**config.mk**
```make
export PLATFORM = ihp-sg13g2
export DESIGN_NAME = code_mem_loader
export DESIGN_NICKNAME = d
export VERILOG_FILES = /design/src/rtl/i281_pkg.sv /design/src/rtl/ldr_checksum8.sv /design/src/rtl/code_mem_loader.sv
export SDC_FILE = /design/constraint.sdc
export NUM_CORES = 1
export LEC_CHECK = 0
export BUFFER_PORTS_ARGS = -buffer_cell sg13g2_buf_2
export CAP_MARGIN = 20
export CORE_AREA = 18 18 171 174
export DETAILED_ROUTE_END_ITERATION = 10
export DIE_AREA = 0 0 189 192
export SYNTH_ARGS = -nofsm -noshare
export SYNTH_HDL_FRONTEND = slang
export SYNTH_HIERARCHICAL = 1
export SYNTH_SLANG_ARGS = --single-unit
```
**constraint.sdc**
```tcl
create_clock -name clk -period 1.6 [get_ports clk]
set_input_delay 0.16 -clock clk [delete_from_list [all_inputs] [get_ports clk]]
set_output_delay 0.16 -clock clk [all_outputs]
set_load 0.05 [all_outputs]
```
**src/rtl/i281_pkg.sv**
```systemverilog
// Shared definitions for the i281 code memory and its program loader.
package i281_pkg;

    localparam int CM_ADDR_W = 6;
    localparam int CM_DATA_W = 16;
    localparam int USER_BASE = 32;

    typedef enum logic [2:0] {
        IDLE,
        LEN,
        HI,
        LO,
        WRITE,
        CHK,
        DONE,
        ERR
    } ldr_state_e;

endpackage

```
**src/rtl/ldr_checksum8.sv**
```systemverilog
// Mod-256 byte accumulator for the loader frame checksum.
module ldr_checksum8 (
    input  logic       clk,
    input  logic       reset_n,
    input  logic       clear,
    input  logic       add,
    input  logic [7:0] din,
    output logic       match
);

    logic [7:0] sum;

    always_ff @(posedge clk or negedge reset_n) begin
        if (!reset_n) begin
            sum <= '0;
        end else if (clear) begin
            sum <= '0;
        end else if (add) begin
            sum <= sum + din;
        end
    end

    // din doubles as the received CHK byte when compared
    assign match = (sum == din);

endmodule

```
**src/rtl/code_mem_loader.sv**
```systemverilog
// Frame-parsing program loader: LEN, N big-endian words, CHK -> code memory writes.
module code_mem_loader
    import i281_pkg::*;
#(
    parameter int ADDR_W    = CM_ADDR_W,
    parameter int DATA_W    = CM_DATA_W,
    parameter int BASE_ADDR = USER_BASE
) (
    input  logic              clk,
    input  logic              reset_n,
    input  logic              start,
    input  logic              byte_valid,
    input  logic [7:0]        byte_data,
    output logic              byte_ready,
    output logic [ADDR_W-1:0] cm_addr,
    output logic              cm_we,
    output logic [DATA_W-1:0] cm_data,
    output logic              cpu_hold,
    output logic              busy,
    output logic              done,
    output logic              error,
    output logic [ADDR_W-1:0] words_written
);

    localparam int         MAX_WORDS = (1 << ADDR_W) - BASE_ADDR;
    localparam logic [7:0] MAX_LEN   = 8'(MAX_WORDS);

    ldr_state_e        state;
    logic [ADDR_W-1:0] n_words;
    logic [7:0]        hi_byte;
    logic [ADDR_W-1:0] ww_next;
    logic              xfer;
    logic              ck_clear;
    logic              ck_add;
    logic              ck_match;

    assign xfer     = byte_valid & byte_ready;
    assign ck_clear = (state == IDLE) & start;
    assign ck_add   = xfer & ((state == HI) | (state == LO));
    assign ww_next  = words_written + ADDR_W'(1);

    ldr_checksum8 u_checksum (
        .clk     (clk),
        .reset_n (reset_n),
        .clear   (ck_clear),
        .add     (ck_add),
        .din     (byte_data),
        .match   (ck_match)
    );

    // Outputs are registered alongside the state, so each transition sets the
    // output values that belong to the state being entered.
    always_ff @(posedge clk or negedge reset_n) begin
        if (!reset_n) begin
            state         <= IDLE;
            n_words       <= '0;
            hi_byte       <= '0;
            byte_ready    <= 1'b0;
            cm_addr       <= '0;
            cm_we         <= 1'b0;
            cm_data       <= '0;
            cpu_hold      <= 1'b0;
            busy          <= 1'b0;
            done          <= 1'b0;
            error         <= 1'b0;
            words_written <= '0;
        end else begin
            cm_we <= 1'b0;
            case (state)
                IDLE: begin
                    if (start) begin
                        done          <= 1'b0;
                        error         <= 1'b0;
                        words_written <= '0;
                        busy          <= 1'b1;
                        cpu_hold      <= 1'b1;
                        byte_ready    <= 1'b1;
                        state         <= LEN;
                    end
                end
                LEN: begin
                    if (xfer) begin
                        if ((byte_data == 8'd0) || (byte_data > MAX_LEN)) begin
                            error      <= 1'b1;
                            busy       <= 1'b0;
                            cpu_hold   <= 1'b0;
                            byte_ready <= 1'b0;
                            state      <= ERR;
                        end else begin
                            n_words <= ADDR_W'(byte_data);
                            state   <= HI;
                        end
                    end
                end
                HI: begin
                    if (xfer) begin
                        hi_byte <= byte_data;
                        state   <= LO;
                    end
                end
                LO: begin
                    if (xfer) begin
                        cm_we      <= 1'b1;
                        cm_addr    <= ADDR_W'(BASE_ADDR) + words_written;
                        cm_data    <= DATA_W'({hi_byte, byte_data});
                        byte_ready <= 1'b0;
                        state      <= WRITE;
                    end
                end
                WRITE: begin
                    words_written <= ww_next;
                    byte_ready    <= 1'b1;
                    state         <= (ww_next == n_words) ? CHK : HI;
                end
                CHK: begin
                    if (xfer) begin
                        busy       <= 1'b0;
                        cpu_hold   <= 1'b0;
                        byte_ready <= 1'b0;
                        if (ck_match) begin
                            done  <= 1'b1;
                            state <= DONE;
                        end else begin
                            error <= 1'b1;
                            state <= ERR;
                        end
                    end
                end
                DONE:    state <= IDLE;
                ERR:     state <= IDLE;
                default: state <= IDLE;
            endcase
        end
    end

endmodule
```
**ihp-sg13g2_excerpts/config.mk**
```make
# From ihp-sg13g2/config.mk (excerpt)
# A value set with ?= is a default, which the design's own settings replace.
export DONT_USE_CELLS += \
sg13g2_lgcp_1 \
sg13g2_sighold \
sg13g2_slgcp_1 \
sg13g2_dfrbp_2
export MIN_ROUTING_LAYER    ?= Metal2
export MAX_ROUTING_LAYER    ?= Metal5
```
**ihp-sg13g2_excerpts/tech.lef**
```lef
# From ihp-sg13g2/lef/sg13g2_tech.lef (excerpt)
LAYER Metal1
  TYPE ROUTING ;
  DIRECTION HORIZONTAL ;
  PITCH 0.42 ;
  WIDTH 0.16 ;
END Metal1
LAYER Metal2
  TYPE ROUTING ;
  DIRECTION VERTICAL ;
  PITCH 0.48 ;
  WIDTH 0.20 ;
END Metal2
LAYER Metal3
  TYPE ROUTING ;
  DIRECTION HORIZONTAL ;
  PITCH 0.42 ;
  WIDTH 0.20 ;
END Metal3
LAYER Metal4
  TYPE ROUTING ;
  DIRECTION VERTICAL ;
  PITCH 0.48 ;
  WIDTH 0.20 ;
END Metal4
LAYER Metal5
  TYPE ROUTING ;
  DIRECTION HORIZONTAL ;
  PITCH 0.42 ;
  WIDTH 0.20 ;
END Metal5
# From ihp-sg13g2/lef/sg13g2_stdcell.lef (excerpt)
SITE CoreSite
  CLASS CORE ;
  SIZE 0.48 BY 3.78 ;
END CoreSite
```
**ihp-sg13g2_excerpts/setRC.tcl**
```tcl
# From ihp-sg13g2/setRC.tcl (excerpt)
# kohm/um and pF/um, for estimates until the routed wires are extracted.
set_layer_rc -layer Metal2 -resistance 2.53519E-03 -capacitance 1.69121E-04
set_layer_rc -layer Metal3 -resistance 1.54329E-03 -capacitance 1.82832E-04
set_layer_rc -layer Metal4 -resistance 6.31424E-04 -capacitance 1.66454E-04
set_layer_rc -layer Metal5 -resistance 6.84051E-04 -capacitance 8.57431E-05
set_wire_rc -signal -resistance 2.07259E-03 -capacitance 1.73072E-04
set_wire_rc -clock -resistance 2.48603E-03 -capacitance 1.44812E-04
```
**ihp-sg13g2_excerpts/cells.lib**
```liberty
/* An excerpt, not the whole library; the values are those that the flow read. Cells: for some kinds
   of gate, the type with the most instances after synthesis (run 1). Some cells of the worst setup
   path after layout (run 1) are included. Some of that path's arcs have their delay table, in full.
   The other tables are samples, cut to their first index points. Other cells, attributes and tables
   are omitted. */
/* ihp-sg13g2/lib/sg13g2_stdcell_typ_1p20V_25C.lib */
library (sg13g2_stdcell_typ_1p20V_25C) {
  delay_model : table_lookup;
  capacitive_load_unit (1,pf);
  leakage_power_unit : "1pW";
  time_unit : "1ns";
  voltage_unit : "1V";
  nom_temperature : 25;
  nom_voltage : 1.2;
  operating_conditions (sg13g2_stdcell_typ_1p20V_25C) {
    process : 1;
    temperature : 25;
    voltage : 1.2;
  }
  lu_table_template (TIMING_DELAY_7x7ds1) {
    variable_1 : input_net_transition;
    variable_2 : total_output_net_capacitance;
  }
  power_lut_template (passive_POWER_7x1ds1) {
    variable_1 : input_transition_time;
  }
  cell (sg13g2_buf_1) {
    area : 7.2576;
    pin (X) {
      direction : "output";
      function : "A";
      max_capacitance : 0.3;
      timing () {
        related_pin : "A";
        timing_sense : positive_unate;
        timing_type : combinational;
        cell_rise (TIMING_DELAY_7x7ds1) {
          index_1 ("0.0186, 0.0966, 0.174, 0.3294, 0.6408, 1.263, 2.5074");
          index_2 ("0.001, 0.0234, 0.039, 0.0648, 0.108, 0.18, 0.3");
          values ( \
            "0.0497009, 0.115315, 0.158891, 0.230819, 0.350969, 0.551218, 0.884669", \
            "0.0829743, 0.149228, 0.192875, 0.26469, 0.385024, 0.585176, 0.91895", \
            "0.103788, 0.170779, 0.214343, 0.286279, 0.406452, 0.606907, 0.940268", \
            "0.132908, 0.202704, 0.246186, 0.317797, 0.437829, 0.63809, 0.971759", \
            "0.172056, 0.249008, 0.292117, 0.363637, 0.483223, 0.683356, 1.01661", \
            "0.224761, 0.315172, 0.358203, 0.429152, 0.5489, 0.747993, 1.08054", \
            "0.295565, 0.406667, 0.45348, 0.525325, 0.64542, 0.845755, 1.1786" \
          );
        }
      }
    }
    pin (A) {
      direction : "input";
      capacitance : 0.00226339;
    }
  }
  cell (sg13g2_dfrbpq_1) {
    area : 48.9888;
    cell_leakage_power : 510.516;
    pin (Q) {
      direction : "output";
      function : "IQ";
      max_capacitance : 0.3;
      timing () {
        related_pin : "CLK";
        timing_sense : non_unate;
        timing_type : rising_edge;
        cell_fall (TIMING_DELAY_7x7ds1) {
          index_1 ("0.0186, 0.0966, 0.174, 0.3294, 0.6408, 1.263, 2.5074");
          index_2 ("0.001, 0.0234, 0.039, 0.0648, 0.108, 0.18, 0.3");
          values ( \
            "0.154285, 0.209118, 0.243731, 0.300859, 0.396453, 0.555453, 0.820278", \
            "0.191894, 0.246853, 0.281603, 0.338701, 0.434144, 0.593605, 0.857955", \
            "0.217177, 0.272107, 0.306819, 0.363899, 0.459339, 0.618299, 0.883161", \
            "0.253708, 0.308658, 0.343414, 0.400468, 0.495945, 0.654813, 0.919667", \
            "0.304544, 0.359502, 0.394272, 0.451322, 0.546755, 0.705678, 0.97054", \
            "0.373717, 0.428682, 0.463415, 0.520528, 0.615938, 0.774976, 1.03977", \
            "0.460282, 0.51517, 0.549932, 0.607023, 0.702482, 0.861511, 1.12629" \
          );
        }
      }
    }
    pin (CLK) {
      direction : "input";
      capacitance : 0.00276968;
      internal_power () {
        rise_power (passive_POWER_7x1ds1) {
          index_1 ("0.0186, 0.0966");
          values ( \
            "0.0110468, 0.0106605" \
          );
        }
      }
    }
    pin (D) {
      direction : "input";
      capacitance : 0.00141962;
    }
    pin (RESET_B) {
      direction : "input";
      capacitance : 0.00508666;
    }
    ff (IQ,IQN) {
      clear : "RESET_B'";
      clocked_on : "CLK";
      next_state : "D";
    }
  }
  cell (sg13g2_mux2_1) {
    area : 18.144;
    cell_leakage_power : 246.339;
    pin (X) {
      direction : "output";
      function : "(!S*A0)+(S*A1)";
      max_capacitance : 0.3;
    }
    pin (A0) {
      direction : "input";
      capacitance : 0.00278055;
    }
    pin (A1) {
      direction : "input";
      capacitance : 0.00288461;
    }
    pin (S) {
      direction : "input";
      capacitance : 0.00505031;
    }
  }
  cell (sg13g2_nand2_1) {
    area : 7.2576;
    cell_leakage_power : 81.2456;
    pin (Y) {
      direction : "output";
      function : "!(A*B)";
      max_capacitance : 0.3;
    }
    pin (A) {
      direction : "input";
      capacitance : 0.00288593;
    }
    pin (B) {
      direction : "input";
      capacitance : 0.00297812;
    }
  }
  cell (sg13g2_nor2_1) {
    area : 7.2576;
    cell_leakage_power : 82.9235;
    pin (Y) {
      direction : "output";
      function : "!(A+B)";
      max_capacitance : 0.3;
    }
    pin (A) {
      direction : "input";
      capacitance : 0.00304068;
    }
    pin (B) {
      direction : "input";
      capacitance : 0.00291906;
    }
  }
  cell (sg13g2_nor3_1) {
    area : 9.072;
    pin (Y) {
      direction : "output";
      function : "!(A+B+C)";
      max_capacitance : 0.3;
      timing () {
        related_pin : "C";
        timing_sense : negative_unate;
        timing_type : combinational;
        cell_rise (TIMING_DELAY_7x7ds1) {
          index_1 ("0.0186, 0.0966, 0.174, 0.3294, 0.6408, 1.263, 2.5074");
          index_2 ("0.001, 0.0234, 0.039, 0.0648, 0.108, 0.18, 0.3");
          values ( \
            "0.05497, 0.255903, 0.392517, 0.618077, 0.995398, 1.62475, 2.67217", \
            "0.079928, 0.28532, 0.42247, 0.648649, 1.02742, 1.6559, 2.70405", \
            "0.0963977, 0.315647, 0.452484, 0.678887, 1.0568, 1.68655, 2.73439", \
            "0.11943, 0.375461, 0.516709, 0.74326, 1.12112, 1.75048, 2.79877", \
            "0.152682, 0.473243, 0.633798, 0.873176, 1.25466, 1.88333, 2.93113", \
            "0.200094, 0.611651, 0.809913, 1.09075, 1.50509, 2.14683, 3.19143", \
            "0.268871, 0.802406, 1.05985, 1.41127, 1.91209, 2.6306, 3.7215" \
          );
        }
      }
    }
    pin (A) {
      direction : "input";
      capacitance : 0.00301098;
    }
    pin (B) {
      direction : "input";
      capacitance : 0.00302226;
    }
    pin (C) {
      direction : "input";
      capacitance : 0.00289876;
    }
  }
  cell (sg13g2_o21ai_1) {
    area : 9.072;
    cell_leakage_power : 126.64;
    pin (Y) {
      direction : "output";
      function : "!((A1+A2)*B1)";
      max_capacitance : 0.3;
    }
    pin (A1) {
      direction : "input";
      capacitance : 0.00337155;
    }
    pin (A2) {
      direction : "input";
      capacitance : 0.0033406;
    }
    pin (B1) {
      direction : "input";
      capacitance : 0.00320963;
    }
  }
}
```
## Use of the excerpt's cells after synthesis (run 1)

Cells by type:

| cell type | number | area (sq um) |
|---|---|---|
| dfrbpq_1 | 58 | 2841.4 |
| mux2_1 | 41 | 743.9 |
| o21ai_1 | 23 | 208.7 |
| nand2_1 | 20 | 145.2 |
| nor2_1 | 19 | 137.9 |
| nor3_1 | 10 | 90.7 |
| buf_1 | 5 | 36.3 |
| other types (25) | 118 | 1293.4 |
| all cells | 294 | 5497.4 |

## Worst setup path after layout (run 1), arc by arc

Loads are pin plus wire capacitance. Wire resistance can move a delay away from a plain table lookup.

- Path kind: register to register
- Clock arrival at the launching flip-flop: 0.2852 ns

Arcs:

| cell type | pins | transitions | wire delay to the input (ns) | input slew (ns) | fanout | output load (pF) | cell delay (ns) |
|---|---|---|---|---|---|---|---|
| dfrbpq_1 | CLK -> Q | rise -> fall | 0.0000 | 0.0271 | 6 | 0.0262 | 0.2193 |
| or2_1 | B -> X | fall -> fall | 0.0004 | 0.0862 | 7 | 0.0369 | 0.2102 |
| nor3_1 | C -> Y | fall -> rise | 0.0003 | 0.1249 | 5 | 0.0212 | 0.2753 |
| buf_1 | A -> X | rise -> rise | 0.0003 | 0.2964 | 4 | 0.0240 | 0.1974 |
| buf_1 | A -> X | rise -> rise | 0.0001 | 0.1057 | 8 | 0.0385 | 0.1936 |
| nor2b_1 | A -> Y | rise -> fall | 0.0007 | 0.1621 | 1 | 0.0045 | 0.0678 |
| mux2_1 | A1 -> X | fall -> fall | 0.0001 | 0.0460 | 1 | 0.0048 | 0.1208 |

- Data arrival time: 1.5714 ns
- Data required time: 1.7685 ns
- Setup slack: 0.1971 ns

==> flow_summary.ini, run 1 <==
[run_status]
outcome = complete, but fails checks
violations = max-fanout violations

[critical_path]
cp_cell_sequence = or2_1, nor3_1, buf_1, buf_1, nor2b_1, mux2_1
rrSetupSlack_ps = 200
crit_arrival_ps = 1570
required_ps = 1770
critPathMaxFanout = 8
path_common_cell = buf_1
crit_buf_inv = 2
startpoint_type = flip-flop
crit_family = simple AND/OR/NAND/NOR gates
r2r-start = state[1]
reg2reg_to = u_checksum/sum[3]
ff2ff_path_depth = 6
slowest_stage = nor3_1
critPathCaptureType = flip-flop
critPathKind = reg -> reg
slowest_delay_ps = 280

[floorplan]
io_pins = 46
n_tap_cell = 0
die_h_um = 192
start_util_pct = 23.2
die-area_um2 = 36300
core_um2 = 23700
die_w_um = 189
rows = 41

[power_and_ir_drop]
powerDensity_nw_per_um2 = 747
finalPower_mw = 5.06
vdd_drop_max_uv = 11300
leakage_nw = 1100

[finish]
drive_gt1_share_pct = 19.2
layout_commonest_cell = dfrbpq_1
area_delta_synth_final_pct = 23.1
fin_nets = 389
final_cell_mix = 58 x dfrbpq_1, 48 x buf_2, 41 x mux2_1
fin_util_pct = 28.6
antennaDiodeCount = 0

[synthesis]
synth.net_count = 306
synth-seq-cells = 58
netlist_instances = 294
avgSynthCellArea_um2 = 18.7
yosysSeqAreaShare_pct = 51.7
yosysUniqueCellTypes = 32
ys_warn_count = 4
netlist_area_um2 = 5500

[routing]
drtIter0Drc = 162
via_per_inst = 6.38
drt_first_pass_iters = 4
wl_per_cell_um = 28.4
drt_wl_total_um = 10800
via_count = 2430
ant_nets = 0
drc = 0

[sta]
finalCritPeriodShare_pct = 87.7
setup_tns_ps = 0
max-slew-margin-rel_pct = 86.8
fmax_mhz = 713
slew_violations = 0
period_needed_ps = 1400
hold_viol_final = 0
rsz0062_at_grt = no
worst_pin_slew_ps = 331
finClkSkew_ps = 5.68
drv_fanout = 1
finalSetupViolCount = 0

[cts]
clock_sinks = 58
cts_setup_buffers = 0
insertion_delay_ps = 290
cts_tree = built
ctsResizeCount = 0
cts_buffers = 17
clk_path_buf_depth = 2
clkTransAtPathRegs_ps = 30
cts_hold_buf = 0
htree_levels = 4
cts-root-buf = buf_8

[global_routing]
grt_pass1_wl_um = 16600
grt_pass1_vias = 2395
grt_max_degree = 17
track_usage_pct = 4.13
antenna_found_initial = 0
grt-ovfl-total = 0

[placement]
hpwlAfterDp_um = 8440
io_buffers = 45
gp_congestion = 0.476

[job]
maxCapViolations = 0

[worst_hold_path]
min_path_type = in -> async
==> through the flow <==
stage	cell area (um^2)	cells	setup slack, ps	hold WS, ps
3_3_place_gp	5990	358	235	272
6_report	6770	381	197	100
4_1_cts	6770	381	187	84.1
2_1_floorplan	5500	294	327	257
5_1_grt	6770	381	107	88.0
3_5_place_dp	5990	358	200	281
==> layout make-up <==
type | count | area, um^2
clock buffer | 17 | 749
sequential | 58 | 2840
inverter | 13 | 70.8
clock inverter | 6 | 32.7
timing repair buffer | 77 | 653
multi-input combinational | 210 | 2420
fill | 1573 | 16900
==> where the power goes <==
part	internal (mW)	switching (mW)
sequential	2.20	0.0990
combinational	0.245	0.447
clock	1.50	0.567
total	3.94	1.11
==> synth_stat cells, drive strengths merged <==
cell type   n  share of area (%)
or4         2               0.53
or2         3               0.50
mux2       41                 14
nor2b       9                1.5
nand3b      3               0.69
a221oi      6                1.6
nand4       3               0.59
and2        4               0.66
buf        13                3.0
a21oi       7                1.2
inv        13                1.3
and3        3               0.69
xnor2       6                1.6
nor2       22                3.1
a21o        5                1.2
nand2b     10                1.7
dfrbpq     58                 52
nand3      10                1.7
nand2      22                3.0
o21ai      23                3.8
a22oi       6                1.2
nor3       11                1.9
or3         1               0.26
xor2        9                2.4
and4        1               0.26
nor4        3               0.59
==> cells by family (layout without fill, tap and decap cells) <==
logic type,Yosys count,after routing,synth area share [%]
AND/OR/NAND/NOR,107,107,17.7
flip-flops,58,58,51.7
AO/OA/AOI/OAI,47,47,8.87
multiplexers,41,41,13.5
buffers and inverters,26,113,4.29
XOR/XNOR,15,15,3.96
==> per-layer routing <==
layer   global-route usage (%)  vias to the layer above  wire [um]
Metal1                       -                     1245          -
Metal2                    10.9                     1128       6000
Metal3                    6.26                       57       4610
Metal4                       0                        0        218
Metal5                       0                        -          0
==> worst reg2reg max path, stage delays in order (launching register included) <==
cell	delay [ps]
dfrbpq_1	220
or2_1	210
nor3_1	280
buf_1	200
buf_1	190
nor2b_1	70
mux2_1	120
==> state kept, by name (all words and copies together) (netlist names) <==
name and count:
hi_byte 8, u_checksum/sum 8, state 3, busy 1
cm_data 16, cm_we 1, words_written 6, error 1
byte_ready 1, n_words 6, done 1, cm_addr 6
==> how the worst max path moves through the flow <==
| stage | startpoint | endpoint | slack (ps) | cells after the start |
|---|---|---|---|---|
| 3_5_place_dp | state[1] | u_checksum/sum[3] | 200 | 6 |
| 6_report | state[1] | u_checksum/sum[3] | 200 | 6 |
| 3_3_place_gp | state[1] | u_checksum/sum[4] | 230 | 6 |
| 2_1_floorplan | state[0] | u_checksum/sum[7] | 330 | 8 |
| 5_1_grt | state[1] | u_checksum/sum[3] | 110 | 6 |
| 4_1_cts | state[1] | u_checksum/sum[3] | 190 | 6 |
Power figures use the tool's default switching activity.
==> run 2: changes to the inputs <==
--- a/config.mk
+++ b/config.mk
@@ -10,6 +10,7 @@
 export CORE_AREA = 18 18 171 174
 export DETAILED_ROUTE_END_ITERATION = 10
 export DIE_AREA = 0 0 189 192
+export RECOVER_POWER = 25
 export SYNTH_ARGS = -nofsm -noshare
 export SYNTH_HDL_FRONTEND = slang
 export SYNTH_HIERARCHICAL = 1
==> flow_summary.ini, run 2 (synthesized netlist as in run 1, its figures left out) <==
[sta]
finClkSkew_ps = 5.99
fin_hold_ws_ps = 110
finalSetupViolCount = 0
drv_fanout = 1
fmax_mhz = 708
setup_tns_ps = 0
period_needed_ps = 1410
max-slew-margin-rel_pct = 86.7
hold_viol_final = 0
worst_pin_slew_ps = 333
rsz0062_at_grt = no
slew_violations = 0
finalCritPeriodShare_pct = 88.3

[routing]
wl_per_cell_um = 28.3
via_count = 2432
via_per_inst = 6.38
ant_nets = 0
drt_wl_total_um = 10800
drc = 0
drtIter0Drc = 132
drt_first_pass_iters = 4

[placement]
gp_congestion = 0.476
io_buffers = 45
hpwlAfterDp_um = 8440
dpl-instance-area_um2 = 5990

[floorplan]
start_util_pct = 23.2
n_tap_cell = 0
die-area_um2 = 36300
rows = 41
die_w_um = 189
die_h_um = 192
core_um2 = 23700
io_pins = 46

[critical_path]
cp-startpoint = state[1]
crit_arrival_ps = 1580
critPathMaxFanout = 8
r2r-start = state[1]
critPathKind = reg -> reg
required_ps = 1770
critPathCaptureType = flip-flop
startpoint_type = flip-flop

[global_routing]
grt-ovfl-total = 0
busiest_layer = Metal2
antenna_found_initial = 0
grt_pass1_vias = 2395
grt_max_degree = 17
grt_pass1_wl_um = 16600
track_usage_pct = 4.13
metal2_usage_pct = 10.9
grtUsagemetal3_pct = 6.26
use_metal4_pct = 0

[run_status]
outcome = complete, but fails checks
violations = max-fanout violations

[cts]
cts_setup_buffers = 0
cts_hold_buf = 0
ctsResizeCount = 0
clkTransAtPathRegs_ps = 30
cts-root-buf = buf_8
clock_sinks = 58
insertion_delay_ps = 290
cts_tree = built
htree_levels = 4
cts_buffers = 17
clk_path_buf_depth = 2

[power_and_ir_drop]
vdd_drop_max_uv = 11300
leakage_nw = 1100
powerDensity_nw_per_um2 = 747

[finish]
largest_register_ffs = 16
area_delta_synth_final_pct = 23.0
layout_commonest_cell = dfrbpq_1
fin_util_pct = 28.6
fin_area_um2 = 6760
antennaDiodeCount = 0
top_register = cm_data
nFillCells = 1575
multiInputGateArea_um2 = 2420
final_cell_mix = 58 x dfrbpq_1, 46 x buf_2, 41 x mux2_1
area.sequential_um2 = 2840
drive_gt1_share_pct = 18.6
fin_nets = 389
reg_top3 = cm_data: 16 flops, hi_byte: 8 flops, u_checksum/sum: 8 flops

[worst_hold_path]
min_path_type = in -> reg
min-delay-start = byte_data[4]

[job]
maxCapViolations = 0
[run 2: cell count changes in the layout (fill, tap and decap cells not counted)]
cell and delta:
buf_1 +2, buf_2 -2
[run 2: final timing paths]
| check | to | slack [ps] | depth (start not counted) |
|---|---|---|---|
| max | u_checksum/sum[3] | 190 | 6 |
| min reg2reg | cm_addr[4] | 290 | 2 |
| min | n_words[4] | 110 | 2 |
| max reg2reg | u_checksum/sum[3] | 190 | 6 |
| max in group asynchronous | hi_byte[4] | 910 | 3 |
| min in group asynchronous | error | 160 | 1 |
[run 2: power breakdown]
| group | total, mW | switching, mW | internal [mW] |
|---|---|---|---|
| sequential | 2.29 | 0.0986 | 2.20 |
| clock | 2.07 | 0.564 | 1.50 |
| combinational | 0.690 | 0.446 | 0.244 |
[run 2: per-stage QoR]
| step | instances | total power [mW] | setup slack (ps) |
|---|---|---|---|
| 3_3_place_gp | 358 | 2.99 | 235 |
| 6_report | 381 | 5.05 | 187 |
| 3_5_place_dp | 358 | 3.01 | 200 |
| 2_1_floorplan | 294 | 2.82 | 327 |
| 4_1_cts | 381 | 5.09 | 187 |
| 5_1_grt | 381 | 5.23 | 107 |
[run 2: area by class of cell]
type                            count  area share (%)
Inverter                           13            1.05
Clock buffer                       17            11.1
Timing Repair Buffer               77            9.60
Clock inverter                      6           0.483
Multi-Input combinational cell    210            35.8
Sequential cell                    58            42.0
[run 2: metal layers]
layer   part of all wire, %  wire length (um)  vias to the layer above
Metal5                    0                 0                        -
Metal4                  2.5               273                        0
Metal2                   55              5940                     1124
Metal3                   42              4580                       63
Metal1                    -                 -                     1245
[run 2: critical path: stages (launching register included)]
cell      delay [ps]
dfrbpq_1         220
or2_1            210
nor3_1           280
buf_1            200
buf_1            200
nor2b_1           70
mux2_1           120
==> run 3: changes to the inputs <==
--- a/config.mk
+++ b/config.mk
@@ -7,9 +7,9 @@
 export LEC_CHECK = 0
 export BUFFER_PORTS_ARGS = -buffer_cell sg13g2_buf_2
 export CAP_MARGIN = 20
-export CORE_AREA = 18 18 171 174
+export CORE_AREA = 18 18 234 130
 export DETAILED_ROUTE_END_ITERATION = 10
-export DIE_AREA = 0 0 189 192
+export DIE_AREA = 0 0 252 148
 export RECOVER_POWER = 25
 export SYNTH_ARGS = -nofsm -noshare
 export SYNTH_HDL_FRONTEND = slang
==> flow_summary.ini, run 3 (synthesized netlist as in run 1, its figures left out) <==
[global_routing]
track_usage_pct = 4.58
antenna_found_initial = 0
grt_pass1_wl_um = 18700
grt-ovfl-total = 0
grt_pass1_vias = 2637
grt_max_degree = 17

[critical_path]
startpoint_type = flip-flop
path_common_cell = mux2_1
slowest_stage = o21ai_1
crit_buf_inv = 0
critPathCaptureType = flip-flop
critPathKind = reg -> reg
cp_cell_sequence = a21o_1, a221oi_1, nor2_1, o21ai_1, mux2_1, mux2_1
slowest_delay_ps = 240
crit_arrival_ps = 1560
required_ps = 1780
crit_family = compound AO/OA/AOI/OAI gates
path_depth = 6
rrSetupSlack_ps = 220
critPathMaxFanout = 5
ff2ff_path_depth = 6

[finish]
area.sequential_um2 = 2840
top_register = cm_data
largest_register_ffs = 16
finalNonFillerCells = 384
reg_top3 = cm_data: 16 flops, hi_byte: 8 flops, u_checksum/sum: 8 flops
fin_util_pct = 28.7
area_delta_synth_final_pct = 23.3
antennaDiodeCount = 0
nFillCells = 1570
multiInputGateArea_um2 = 2420
fin_nets = 392
layout_commonest_cell = dfrbpq_1
final_cell_mix = 58 x dfrbpq_1, 46 x buf_2, 41 x mux2_1
fin_area_um2 = 6780
drive_gt1_share_pct = 18.2

[worst_hold_path]
min_path_type = in -> reg
hold_depth = 2

[job]
maxCapViolations = 0

[cts]
cts_setup_buffers = 0
clk_path_buf_depth = 2
htree_levels = 4
cts-root-buf = buf_8
cts_buffers = 17
ctsResizeCount = 0
cts_tree = built
clkTransAtPathRegs_ps = 30
clock_sinks = 58
insertion_delay_ps = 300
cts_hold_buf = 0

[sta]
setup_ws_ps = 217
finClkSkew_ps = 7.53
max-slew-margin-rel_pct = 87.2
setup_tns_ps = 0
fin_hold_ws_ps = 105
drv_fanout = 1
slew_violations = 0
finalCritPeriodShare_pct = 86.5
period_needed_ps = 1380
rsz0062_at_grt = no
finalSetupViolCount = 0
fmax_mhz = 723
worst_pin_slew_ps = 320
hold_viol_final = 0

[placement]
io_buffers = 45
post-place-cells = 361
gp_congestion = 0.503
dpl-instance-area_um2 = 6000
hpwlAfterDp_um = 9440
pre_cts_ws_ps = 226

[routing]
drc = 0
drt_first_pass_iters = 4
drtIter0Drc = 116
via_per_inst = 6.27
via_count = 2406
drt_wl_total_um = 12100
wl_per_cell_um = 31.4
ant_nets = 0

[floorplan]
core_um2 = 23600
rows = 29
die_w_um = 252
start_util_pct = 23.3
n_tap_cell = 0
die_h_um = 148
die-area_um2 = 37300
io_pins = 46

[power_and_ir_drop]
finalPower_mw = 5.10
vdd_drop_max_uv = 6280
powerDensity_nw_per_um2 = 753
leakage_nw = 1100

[run_status]
violations = max-fanout violations
outcome = complete, but fails checks
-- run 3: worst paths after layout --
check	startpoint	endpoint
max	u_checksum/sum[0]	u_checksum/sum[6]
min	byte_data[7]	hi_byte[7]
max reg2reg	u_checksum/sum[0]	u_checksum/sum[6]
min reg2reg	cm_addr[4]	cm_addr[4]
max in group asynchronous	reset_n	busy
min in group asynchronous	reset_n	cm_data[11]
-- run 3: layout make-up --
cell class | instances | share of cell area [%]
Clock buffer | 17 | 11.1
Clock inverter | 6 | 0.482
Inverter | 13 | 1.04
Multi-Input combinational cell | 210 | 35.7
Sequential cell | 58 | 41.9
Timing Repair Buffer | 80 | 9.80
-- run 3: power by group --
part | internal, mW | total [mW] | switching, mW
logic | 0.246 | 0.723 | 0.477
clock network | 1.50 | 2.08 | 0.578
registers | 2.20 | 2.30 | 0.101
-- run 3: routing by layer --
layer | global-route usage (%) | wire [um] | vias up | part of all wire [%]
Metal1 | - | - | 1251 | -
Metal5 | 0 | 0 | - | 0
Metal4 | 0 | 162 | 0 | 1.3
Metal3 | 8.67 | 6440 | 45 | 53
Metal2 | 9.73 | 5470 | 1110 | 45
